`src/rtl/led_blink_seq.sv`:
```
// Programmable LED blink sequencer: accepts {on, off, count} commands over a
// valid/ready handshake and drives the LED through the requested on/off cycles.
module led_blink_seq #(
   parameter int unsigned TICK_DIV = 50000,
   parameter int unsigned TW       = 16,
   parameter int unsigned CW       = 8
) (
   input  logic          clk,
   input  logic          reset,
   input  logic          cmd_valid,
   output logic          cmd_ready,
   input  logic [TW-1:0] cmd_on,
   input  logic [TW-1:0] cmd_off,
   input  logic [CW-1:0] cmd_count,
   input  logic          abort,
   output logic          led,
   output logic          busy,
   output logic          done
);

   localparam int unsigned PW = (TICK_DIV > 1) ? $clog2(TICK_DIV) : 1;
   localparam logic [PW-1:0] PRESC_LAST = PW'(TICK_DIV - 1);

   typedef enum logic [1:0] {
      IDLE = 2'd0,
      ON   = 2'd1,
      OFF  = 2'd2
   } state_t;

   state_t        state_q, state_d;
   logic          led_q, led_d;
   logic          busy_q, busy_d;
   logic          done_q, done_d;
   logic [PW-1:0] presc_q, presc_d;
   logic [TW-1:0] phase_q, phase_d;
   logic [TW-1:0] on_q, on_d;
   logic [TW-1:0] off_q, off_d;
   logic [CW-1:0] count_q, count_d;

   logic          accept;
   logic          tick;
   logic          last_tick;
   logic [TW-1:0] cmd_on_eff;
   logic [TW-1:0] cmd_off_eff;

   assign cmd_ready   = (state_q == IDLE) & ~abort;
   assign accept      = cmd_valid & cmd_ready;
   assign tick        = (presc_q == PRESC_LAST);
   assign last_tick   = (phase_q <= TW'(1));

   // Zero-length phases are stretched to one tick so no phase is ever skipped.
   assign cmd_on_eff  = (cmd_on  == '0) ? TW'(1) : cmd_on;
   assign cmd_off_eff = (cmd_off == '0) ? TW'(1) : cmd_off;

   assign led  = led_q;
   assign busy = busy_q;
   assign done = done_q;

   always_comb begin
      state_d = state_q;
      led_d   = led_q;
      busy_d  = busy_q;
      done_d  = 1'b0;
      presc_d = presc_q;
      phase_d = phase_q;
      on_d    = on_q;
      off_d   = off_q;
      count_d = count_q;

      case (state_q)
         IDLE: begin
            if (accept) begin
               on_d    = cmd_on_eff;
               off_d   = cmd_off_eff;
               count_d = cmd_count;
               phase_d = cmd_on_eff;
               presc_d = '0;
               state_d = ON;
               led_d   = 1'b1;
               busy_d  = 1'b1;
            end
         end

         ON, OFF: begin
            if (abort) begin
               state_d = IDLE;
               led_d   = 1'b0;
               busy_d  = 1'b0;
               presc_d = '0;
            end else begin
               presc_d = tick ? '0 : presc_q + PW'(1);
               if (tick && !last_tick) begin
                  phase_d = phase_q - TW'(1);
               end else if (tick && state_q == ON) begin
                  state_d = OFF;
                  led_d   = 1'b0;
                  phase_d = off_q;
               end else if (tick && count_q == CW'(1)) begin
                  state_d = IDLE;
                  led_d   = 1'b0;
                  busy_d  = 1'b0;
                  done_d  = 1'b1;
               end else if (tick) begin
                  // A zero repeat count stays at zero and so never terminates.
                  if (count_q != '0) begin
                     count_d = count_q - CW'(1);
                  end
                  state_d = ON;
                  led_d   = 1'b1;
                  phase_d = on_q;
               end
            end
         end

         default: begin
            state_d = IDLE;
            led_d   = 1'b0;
            busy_d  = 1'b0;
            presc_d = '0;
         end
      endcase
   end

   always_ff @(posedge clk or negedge reset) begin
      if (!reset) begin
         state_q <= IDLE;
         led_q   <= 1'b0;
         busy_q  <= 1'b0;
         done_q  <= 1'b0;
         presc_q <= '0;
         phase_q <= '0;
         on_q    <= '0;
         off_q   <= '0;
         count_q <= '0;
      end else begin
         state_q <= state_d;
         led_q   <= led_d;
         busy_q  <= busy_d;
         done_q  <= done_d;
         presc_q <= presc_d;
         phase_q <= phase_d;
         on_q    <= on_d;
         off_q   <= off_d;
         count_q <= count_d;
      end
   end

endmodule

```
`config.mk`:
```
export PLATFORM = asap7
export DESIGN_NAME = led_blink_seq
export DESIGN_NICKNAME = d
export VERILOG_FILES = /design/src/rtl/led_blink_seq.sv
export SDC_FILE = /design/constraint.sdc
export NUM_CORES = 1
export LEC_CHECK = 0
export BUFFER_PORTS_ARGS = -buffer_cell BUFx2_ASAP7_75t_R
export CAP_MARGIN = 30
export CORE_MARGIN = 1
export CORE_UTILIZATION = 38
export CORNER = WC
export DETAILED_ROUTE_END_ITERATION = 6
export HOLD_SLACK_MARGIN = 3.0
export PLACE_DENSITY_LB_ADDON = 0.3
export SETUP_SLACK_MARGIN = 20.0
export SYNTH_ARGS = -nofsm -noshare
export SYNTH_HDL_FRONTEND = slang
export SYNTH_SLANG_ARGS = --single-unit
```
`constraint.sdc`:
```
# times in ps, capacitances in fF
create_clock -name clk -period 717 [get_ports clk]
set_input_delay 71.7 -clock clk [delete_from_list [all_inputs] [get_ports clk]]
set_output_delay 71.7 -clock clk [all_outputs]
set_load 2 [all_outputs]
```
==> impl_metrics.yaml, run 1 <==
sta:
  period_share_pct: 84.67
  unrepaired_setup_endpoints_after_global_routing: "no"
  min_period_ps: 607.1
  timing.final.hold_violations: 0
  fmax_ghz: 1.647
  final.setup.worst_slack_ps: 109.9
  slew_violations: 0
  setup-tns-final_ps: 0
  clock_skew_ps: 7.069
  timing.slew.headroom_pct: 38.17
  max_slew.worst_pin.slew_ps: 197.9
  setup-violations-final: 0
detailed_routing:
  drc_violation_total_after_the_first_tritonroute_iteration: 137
  drt_first_pass_iters: 4
  antenna_violating_nets_post_route: 0
  via_count: 5626
  totalWireLength_um: 1670
  avgRoutedWirePerCell_um: 2.236
  remaining_drc_errors: 0
  vias_cell: 7.531
placed_design:
  routabilityCongestion: 0.5612
  placedCellCount: 720
  place_hpwl_um: 1212
  dpl_worst_slack_ps: 120.5
  port-buffer-count: 47
die:
  core_area_um2: 185.2
  initial_utilization_pct: 38.78
  fp.dieArea_um2: 247.9
  rows: 50
  io_pins: 48
  die_w_um: 15.75
  chip_height_um: 15.75
setup_path:
  reg2reg_depth: 6
  startpoint: "phase_q[8]"
  r2r-start: "phase_q[8]"
  worst-endpoint-arrival_ps: 673
  critPathRequiredTime_ps: 783
  critPathMaxFanout: 15
  critPathKind: "flop to flop"
  endpoint_kind: "flop"
  timing.critical_path.to: "count_q[6]"
  setup_slack_on_the_worst_flop_to_flop_path_ps: 110
  rr_endpoint: "count_q[6]"
  crit_path_start_kind: "flop"
logic_synthesis:
  synth_most_common_cell: "DFFASRHQNx1"
  async_reset_ff_share_pct: 100.0
  synthesis.area_um2: 71.81
  synth_warnings: 1
  synth_area_leaders: "DFFASRHQNx1, AO21x1, NAND2x1"
  synth_fa_ha_area_share_pct: 0
  synth_seq_cells: 76
  synth_cells: 528
  synth.top_cells.by_count: "DFFASRHQNx1, AO21x1, INVx1"
  yosysUniqueCellTypes: 36
  synth_comb_area_leader: "simple AND/OR/NAND/NOR gates"
  post_synth.cell_area_avg_um2: 0.1360
  synth-seq-area-share_pct: 40.12
  yosys_most_used_dff: "DFFASRHQNx1"
  yosys.area.top_type_share_pct: 40.12
  compound_gate_fraction_of_synth_area_pct: 21.77
  synth.largest_area_cell: "DFFASRHQNx1"
  synth_simple_gate_area_share_pct: 28.10
  yosys.area_share.xor_xnor_pct: 2.904
pwr:
  p_seq_share_pct: 37.6
  share_comb_of_total_power_pct: 47.8
  clock_network_fraction_of_design_power_pct: 14.6
  power_leakage_uw: 0.7293
  ir_drop_mv: 1.295
  sw_frac_of_total_pct: 38.87
  total_switching_power_uw: 189.7
  p_per_area_nw_per_um2: 5969
  cellInternalPower_uw: 297.6
final_layout:
  count_of_fill_cells_added_during_filler_insertion: 963
  finish.cell_count_without_fillers: 747
  antenna_cells: 0
  finalCoreUtilization_pct: 44.16
  layout-area-overhead-vs-synth_pct: 13.87
  fin_nets: 686
  drive_above_1_share_pct: 24.27
clock_tree:
  master_cell_of_the_clock_root_buffer: "BUFx4"
  cts-buffers-inserted: 9
  ctsLongestPathBuffers: 2
  clk-insertion-delay-late_ps: 94
  number_of_sinks_handled_by_clock_tree_synthesis: 76
  tritoncts: "done"
  post-cts-setup-buffer-count: 0
  level_count_of_the_clock_h_tree: 3
  cts-resized-gates: 0
  clkTransAtPathRegs_ps: 37
status:
  status: "finished, final reports clean"
grt:
  grt.overflow.total: 0
  grt_pass1_wl_um: 2596
  total_routing_usage_gr_pct: 8.282
  first_global_vias: 4977
  grt_start_max_net_pins: 43
hold_path:
  hold_path_startpoint: "cmd_on[6]"
  min-delay-path-class: "input pin to flop"
  holdPathStages: 2
run:
  max_cap_viol_count: 0
[worst max-delay path, stage by stage (launching register included)]
cell and delay, ps:
DFFASRHQNx1 131, AND5x1 101, AND3x1 86, OR3x1 114
AND5x1 83, AO21x1 25, AO22x1 34
[metrics by stage]
stage	hold slack [ps]	cell area, um2	power [uW]
after floorplan	43.45	75.09	391.0
after global placement	83.71	79.04	413.5
after detailed placement	85.45	79.04	415.7
after CTS	3.651	81.55	487.2
after global routing	3.531	81.76	506.9
final	7.524	81.76	488.1
[power groups by stage]
stage	clock [uW]	sequential, uW	combinational, uW
finish	71.3	184	233
global route	75.2	186	245
CTS	72.0	183	232
detailed placement	0	185	230
global placement	0	185	229
floorplan	0	171	220
[metal layers]
metal	up-vias	GRT usage (%)	routed length [um]
M7	-	0	0
M6	0	0	0
M5	0	2.572	56
M4	55	2.060	172
M3	387	16.14	791
M2	3135	19.73	650
M1	2049	-	-
[cells by family (layout without fill, tap and decap cells)]
group           count (synthesis)  count (layout)
compound gates                140             140
xor+xnor                       13              13
buf+inv                        86             130
flops                          76              76
other cells                     1              76
simple gates                  212             212
[worst min path at each step]
| stage | end | slack [ps] |
|---|---|---|
| 6_report | on_q[6] | 8 |
| 5_1_grt | on_q[6] | 4 |
| 4_1_cts | count_q[7] | 4 |
| 3_5_place_dp | on_q[11] | 85 |
| 3_3_place_gp | on_q[11] | 84 |
| 2_1_floorplan | busy | 43 |
[layout make-up]
type                       instances  area [um2]  area share, %
timing repair buffer              63       4.666          5.706
inverter                          51       2.231          2.728
clock inverter                     2      0.1458         0.1783
tie                               76       3.324          4.066
tap                              100       2.916          3.566
clock buffer                      14       1.779          2.175
sequential                        76       28.81          35.24
multi-input combinational        365       37.89          46.34
[registers in the layout, summed over array words and instances, names as in the netlist]
register	count
off_q	16
on_q	16
phase_q	16
presc_q	16
count_q	8
state_q	2
busy	1
done	1
[timing repair]
action | CTS | global route
endpoints found under the setup margin | 0 | 0
hold buffers | 8 | 3
hold endpoints to repair | 42 | 3
[cell usage in the layout, fill, tap and decap left out, types with 8 or more instances in the layout]
| master | netlist | routed |
|---|---|---|
| DFFASRHQNx1 | 76 | 76 |
| AOI21x1 | 9 | 9 |
| AO22x1 | 10 | 10 |
| AND5x1 | 8 | 8 |
| AND3x1 | 30 | 30 |
| AO21x1 | 60 | 60 |
| OR3x1 | 27 | 27 |
| NAND2x1 | 32 | 32 |
| NOR2x1 | 25 | 25 |
| OA211x2 | 15 | 15 |
| AO221x1 | 9 | 9 |
| TIEHIx1 | 1 | 76 |
| AND4x1 | 14 | 14 |
| BUFx4 | 0 | 9 |
| AO32x1 | 9 | 9 |
| INVx1 | 51 | 51 |
| BUFx2 | 28 | 61 |
| OR2x2 | 11 | 11 |
| OR4x1 | 22 | 22 |
| AND2x2 | 27 | 27 |
Note: power is estimated with default switching activity, not from simulation.
==> run 2: changes to the inputs <==
- ABC_AREA: default -> 1
- clock period: 717 -> 637 ps (I/O delays scaled with it)
==> impl_metrics.yaml, run 2 <==
final_layout:
  fin_nets: 818
  layout-area-overhead-vs-synth_pct: 14.97
  layout_commonest_cell: "BUFx2"
  final_area_um2: 93.05
  drive_above_1_share_pct: 23.49
  antenna_cells: 0
  most-common-layout-cells: "BUFx2, DFFASRHQNx1, TIEHIx1"
detailed_routing:
  totalWireLength_um: 1778
  avgRoutedWirePerCell_um: 2.009
  via_count: 5893
  antenna_violating_nets_post_route: 0
  vias_cell: 6.659
  remaining_drc_errors: 0
  wl_m2_um: 670
  detailroute.wirelength.m3_um: 918
  drc_violation_total_after_the_first_tritonroute_iteration: 71
  drt_first_pass_iters: 3
  detailroute.wirelength.m4_um: 142
setup_path:
  worst-path-buf-inv: 2
  critPathMaxFanout: 28
  cp_top_family: "simple AND/OR/NAND/NOR gates"
  critPathKind: "flop to flop"
  slowest_delay_ps: 114
  rr_endpoint: "phase_q[1]"
  critical_path.slowest_cell: "DFFASRHQNx1"
  worst-endpoint-arrival_ps: 659
  critPathRequiredTime_ps: 704
  endpoint_kind: "flop"
  crit_path_start_kind: "flop"
  setup_slack_on_the_worst_flop_to_flop_path_ps: 45
  cpMostUsedCell: "AOI21x1"
  crit_path_cell_trace: "INVx1 -> NAND2x1 -> AND2x4 -> NOR2x2 -> AOI21x1 -> INVx2 -> NAND2x2 -> AOI21x1 -> AOI21x1"
  r2r-start: "state_q[1]"
  reg2reg_depth: 9
logic_synthesis:
  synth_warnings: 1
  async_reset_ff_share_pct: 100.0
  synth.largest_area_cell: "DFFASRHQNx1"
  post_synth.cell_area_avg_um2: 0.1291
  synth_cells: 627
  synth.top_cells.by_count: "DFFASRHQNx1, INVx1, NOR2x1"
  yosys.area.top_type_share_pct: 35.60
  synthesis.area_um2: 80.93
  yosysUniqueCellTypes: 32
  synth_most_common_cell: "DFFASRHQNx1"
  synth_seq_cells: 76
  synth-seq-area-share_pct: 35.60
  yosys_most_used_dff: "DFFASRHQNx1"
  synth_area_leaders: "DFFASRHQNx1, OAI21x1, NOR2x1"
sta:
  min_period_ps: 592.3
  setup-violations-final: 0
  setup-tns-final_ps: 0
  timing.final.hold_violations: 0
  max_slew.worst_pin.slew_ps: 245.1
  fmax_ghz: 1.688
  unrepaired_setup_endpoints_after_global_routing: "no"
  final.setup.worst_slack_ps: 44.74
  timing.slew.headroom_pct: 23.40
  period_share_pct: 92.98
  slew_violations: 0
  clock_skew_ps: 7.452
clock_tree:
  clk-insertion-delay-late_ps: 96
  clkTransAtPathRegs_ps: 39
  master_cell_of_the_clock_root_buffer: "BUFx4"
  level_count_of_the_clock_h_tree: 3
  cts-buffers-inserted: 9
  ctsLongestPathBuffers: 2
  cts-resized-gates: 0
  number_of_sinks_handled_by_clock_tree_synthesis: 76
  tritoncts: "done"
hold_path:
  min-delay-path-class: "input pin to flop"
  holdPathStages: 3
  hold_path_startpoint: "cmd_off[12]"
  hold-path-endpoint: "off_q[12]"
pwr:
  power_leakage_uw: 0.8370
  ir_drop_mv: 1.902
  report.power.total_uw: 554.9
  p_per_area_nw_per_um2: 5963
grt:
  first_global_vias: 5628
  grt_start_max_net_pins: 48
  total_routing_usage_gr_pct: 8.002
  grt.overflow.total: 0
  grt_pass1_wl_um: 2838
die:
  io_pins: 48
  chip_height_um: 16.59
  initial_utilization_pct: 38.94
  core_area_um2: 207.9
  die_w_um: 16.59
  fp.dieArea_um2: 275.3
  rows: 53
run:
  max_cap_viol_count: 0
placed_design:
  routabilityCongestion: 0.5706
  place_hpwl_um: 1353
  dpl_worst_slack_ps: 54.33
  placement.cell_area_um2: 89.35
  port-buffer-count: 47
status:
  status: "finished, final reports clean"
==> run 2: changes by cell type after synthesis, moves of 14 or more <==
cell,before,now
AOI21x1,9,39
BUFx2,28,14
INVx1,51,72
NAND2x1,32,69
NOR2x1,25,72
OA211x2,15,0
OAI21x1,7,55
OR3x1,27,7
==> run 2: worst max-delay path by stage <==
| stage | from | end | slack, ps | cells after the start |
|---|---|---|---|---|
| 6_report | state_q[1] | phase_q[1] | 45 | 9 |
| 5_1_grt | state_q[1] | phase_q[1] | 21 | 9 |
| 4_1_cts | state_q[1] | phase_q[1] | 52 | 9 |
| 3_5_place_dp | state_q[1] | phase_q[1] | 54 | 9 |
| 3_3_place_gp | state_q[1] | phase_q[5] | 71 | 9 |
| 2_1_floorplan | presc_q[12] | phase_q[15] | 155 | 11 |
==> run 2: worst register-to-register path: cells and delay by family (launching register included) <==
family	cells	stage delay, ps
AOI/OAI and AO/OA	3	125
buffers and inverters	2	67
DFF	1	114
and+or+nand+nor	4	260
==> run 2: timing repair <==
action                                  in CTS  in global routing
setup buffers                                0                  0
endpoints found under the hold margin       25                  5
hold buffers                                23                  4
endpoints found under the setup margin       0                  1
==> run 2: power by group <==
group	total [uW]	switching, uW	leakage (uW)	internal (uW)
clock network	68.8	44.1	0.0245	24.6
logic	288	164	0.644	123
registers	198	37.8	0.169	160
==> run 2: area by class of cell <==
type | count | area (um2)
Tie cell | 76 | 3.324
Fill cell | 1082 | 114.8
Sequential cell | 76 | 28.81
Multi-Input combinational cell | 445 | 46.12
Tap cell | 106 | 3.091
Clock buffer | 9 | 0.9185
Inverter | 80 | 3.674
Timing Repair Buffer | 86 | 6.299
Clock inverter | 7 | 0.8165
==> run 2: layer usage <==
metal	part of all wire [%]	GRT usage, %	vias to the layer above
M1	-	-	2266
M2	38	17.88	3321
M3	52	16.84	269
M4	8.0	1.998	37
M5	2.6	2.068	0
M6	0	0	0
M7	0	0	-
==> run 2: cells by family after synthesis <==
logic type | Yosys count | share of synthesized area, %
buf+inv | 105 | 7.368
other cells | 1 | 0.05404
compound gates | 176 | 23.47
xor+xnor | 11 | 2.180
simple gates | 258 | 31.33
flops | 76 | 35.60
==> run 2: metrics by stage <==
stage	utilization (%)	std cells	hold slack, ps
5_1_grt	44.76	885	6.476
6_report	44.76	885	12.21
3_5_place_dp	42.98	842	90.42
3_3_place_gp	42.98	842	88.48
2_1_floorplan	-	702	35.45
4_1_cts	44.62	881	3.140
==> run 3: changes to the inputs <==
- REMOVE_ABC_BUFFERS: default -> 1
==> impl_metrics.yaml, run 3 (synthesis results as in run 2) <==
detailed_routing:
  drc_violation_total_after_the_first_tritonroute_iteration: 106
  vias_cell: 6.747
  remaining_drc_errors: 0
  totalWireLength_um: 1755
  drt_first_pass_iters: 4
  antenna_violating_nets_post_route: 0
  avgRoutedWirePerCell_um: 1.990
  via_count: 5951
die:
  core_area_um2: 207.9
  chip_height_um: 16.59
  fp.dieArea_um2: 275.3
  die_w_um: 16.59
  rows: 53
  initial_utilization_pct: 38.94
  io_pins: 48
final_layout:
  multiInputGateArea_um2: 46.12
  final_area_um2: 92.63
  finalCoreUtilization_pct: 44.56
  antenna_cells: 0
  finish.cell_count_without_fillers: 882
  layout-area-overhead-vs-synth_pct: 14.45
  count_of_fill_cells_added_during_filler_insertion: 1066
  fin_nets: 815
  layout_commonest_cell: "BUFx2"
  most-common-layout-cells: "BUFx2, DFFASRHQNx1, TIEHIx1"
  drive_above_1_share_pct: 23.07
  regArea_um2: 28.81
placed_design:
  placement.cell_area_um2: 89.27
  port-buffer-count: 47
  placedCellCount: 841
  place_hpwl_um: 1317
  routabilityCongestion: 0.5548
  dpl_worst_slack_ps: 82.52
setup_path:
  critPathRequiredTime_ps: 704
  crit_path_cell_trace: "INVx1 -> NAND2x1 -> AND2x4 -> NOR2x2 -> AOI21x1 -> INVx2 -> NAND2x2 -> AOI21x1 -> AOI21x1"
  critPathMaxFanout: 21
  worst-path-buf-inv: 2
  critPathKind: "flop to flop"
  cp_top_family: "simple AND/OR/NAND/NOR gates"
  worst-endpoint-arrival_ps: 631
  cpMostUsedCell: "AOI21x1"
  endpoint_kind: "flop"
  slowest_delay_ps: 115
  crit_path_start_kind: "flop"
  setup_slack_on_the_worst_flop_to_flop_path_ps: 72
  critical_path.slowest_cell: "DFFASRHQNx1"
sta:
  clock_skew_ps: 7.765
  timing.slew.headroom_pct: 26.81
  timing.final.hold_violations: 0
  min_period_ps: 564.7
  setup-violations-final: 0
  slew_violations: 0
  unrepaired_setup_endpoints_after_global_routing: "no"
  period_share_pct: 88.65
  whs_ps: 8.336
  max_slew.worst_pin.slew_ps: 234.2
  final.setup.worst_slack_ps: 72.28
  fmax_ghz: 1.771
grt:
  total_routing_usage_gr_pct: 7.951
  grt.overflow.total: 0
  grt_pass1_wl_um: 2831
  grt_start_max_net_pins: 47
  first_global_vias: 5695
run:
  max_cap_viol_count: 0
clock_tree:
  ctsLongestPathBuffers: 2
  post-cts-setup-buffer-count: 0
  tritoncts: "done"
  cts-resized-gates: 0
  cts-buffers-inserted: 9
  clk-insertion-delay-late_ps: 95
  level_count_of_the_clock_h_tree: 3
  number_of_sinks_handled_by_clock_tree_synthesis: 76
  master_cell_of_the_clock_root_buffer: "BUFx4"
  clkTransAtPathRegs_ps: 38
status:
  status: "finished, final reports clean"
hold_path:
  min-delay-path-class: "input pin to flop"
pwr:
  p_per_area_nw_per_um2: 5979
  power_leakage_uw: 0.8323
  ir_drop_mv: 1.647
## run 3: changes by cell type in the layout (fill, tap and decap cells not counted)
cell,previous run,this run
BUFx2,84,82
INVx5,2,0
CKINVDCx5p33,1,0
INVx2,6,5
INVx1,71,72
BUFx3,2,3
BUFx8,0,1
## run 3: final cells by class
class / instances / area share (%)
clock buffers: 12 / 1.338
inverters: 80 / 3.951
multi-input cells: 445 / 49.79
repair buffers: 83 / 6.580
tie cells: 76 / 3.589
clock inverters: 4 / 0.3148
flip-flops and latches: 76 / 31.10
well taps: 106 / 3.337
## run 3: what timing repair did
action,in CTS,in global routing
hold buffers,22,3
hold endpoints to repair,34,3
setup endpoints to repair,0,0
## run 3: final timing paths
check                        endpoint       start  cells after the start
min                        phase_q[9]   cmd_on[9]                      3
max in group asynchronous  count_q[0]       reset                      3
max                        phase_q[1]  state_q[1]                      9
min in group asynchronous     on_q[2]       reset                      2
max reg2reg                phase_q[1]  state_q[1]                      9
min reg2reg                  off_q[0]    off_q[0]                      1
## run 3: layer usage
metal | vias to the layer above | share of wire (%) | global-route usage (%) | routed length [um]
M1 | 2260 | - | - | -
M2 | 3345 | 39 | 18.34 | 684
M3 | 291 | 50 | 16.27 | 875
M4 | 55 | 7.7 | 1.393 | 135
M5 | 0 | 3.4 | 2.651 | 60
M6 | 0 | 0 | 0 | 0
M7 | - | 0 | 0 | 0
## run 3: where the power goes
part / total, uW / switching, uW / internal (uW) / leakage, uW
sequential: 198 / 37.8 / 161 / 0.169
clock: 68.2 / 39.8 / 28.4 / 0.0243
combinational: 287 / 164 / 122 / 0.639
total: 554 / 242 / 311 / 0.832
## run 3: worst reg2reg max path, stage delays in order (launching register included)
cell and delay [ps]:
DFFASRHQNx1 115, INVx1 36, NAND2x1 41, AND2x4 63, NOR2x2 41, AOI21x1 45
INVx2 30, NAND2x2 89, AOI21x1 51, AOI21x1 25
## run 3: per-stage QoR
step	total power, uW	TNS, ps
floorplan	439.4	-4273
global route	577.3	0
CTS	554.3	0
finish	553.9	0
global placement	481.4	0
detailed placement	485.3	0
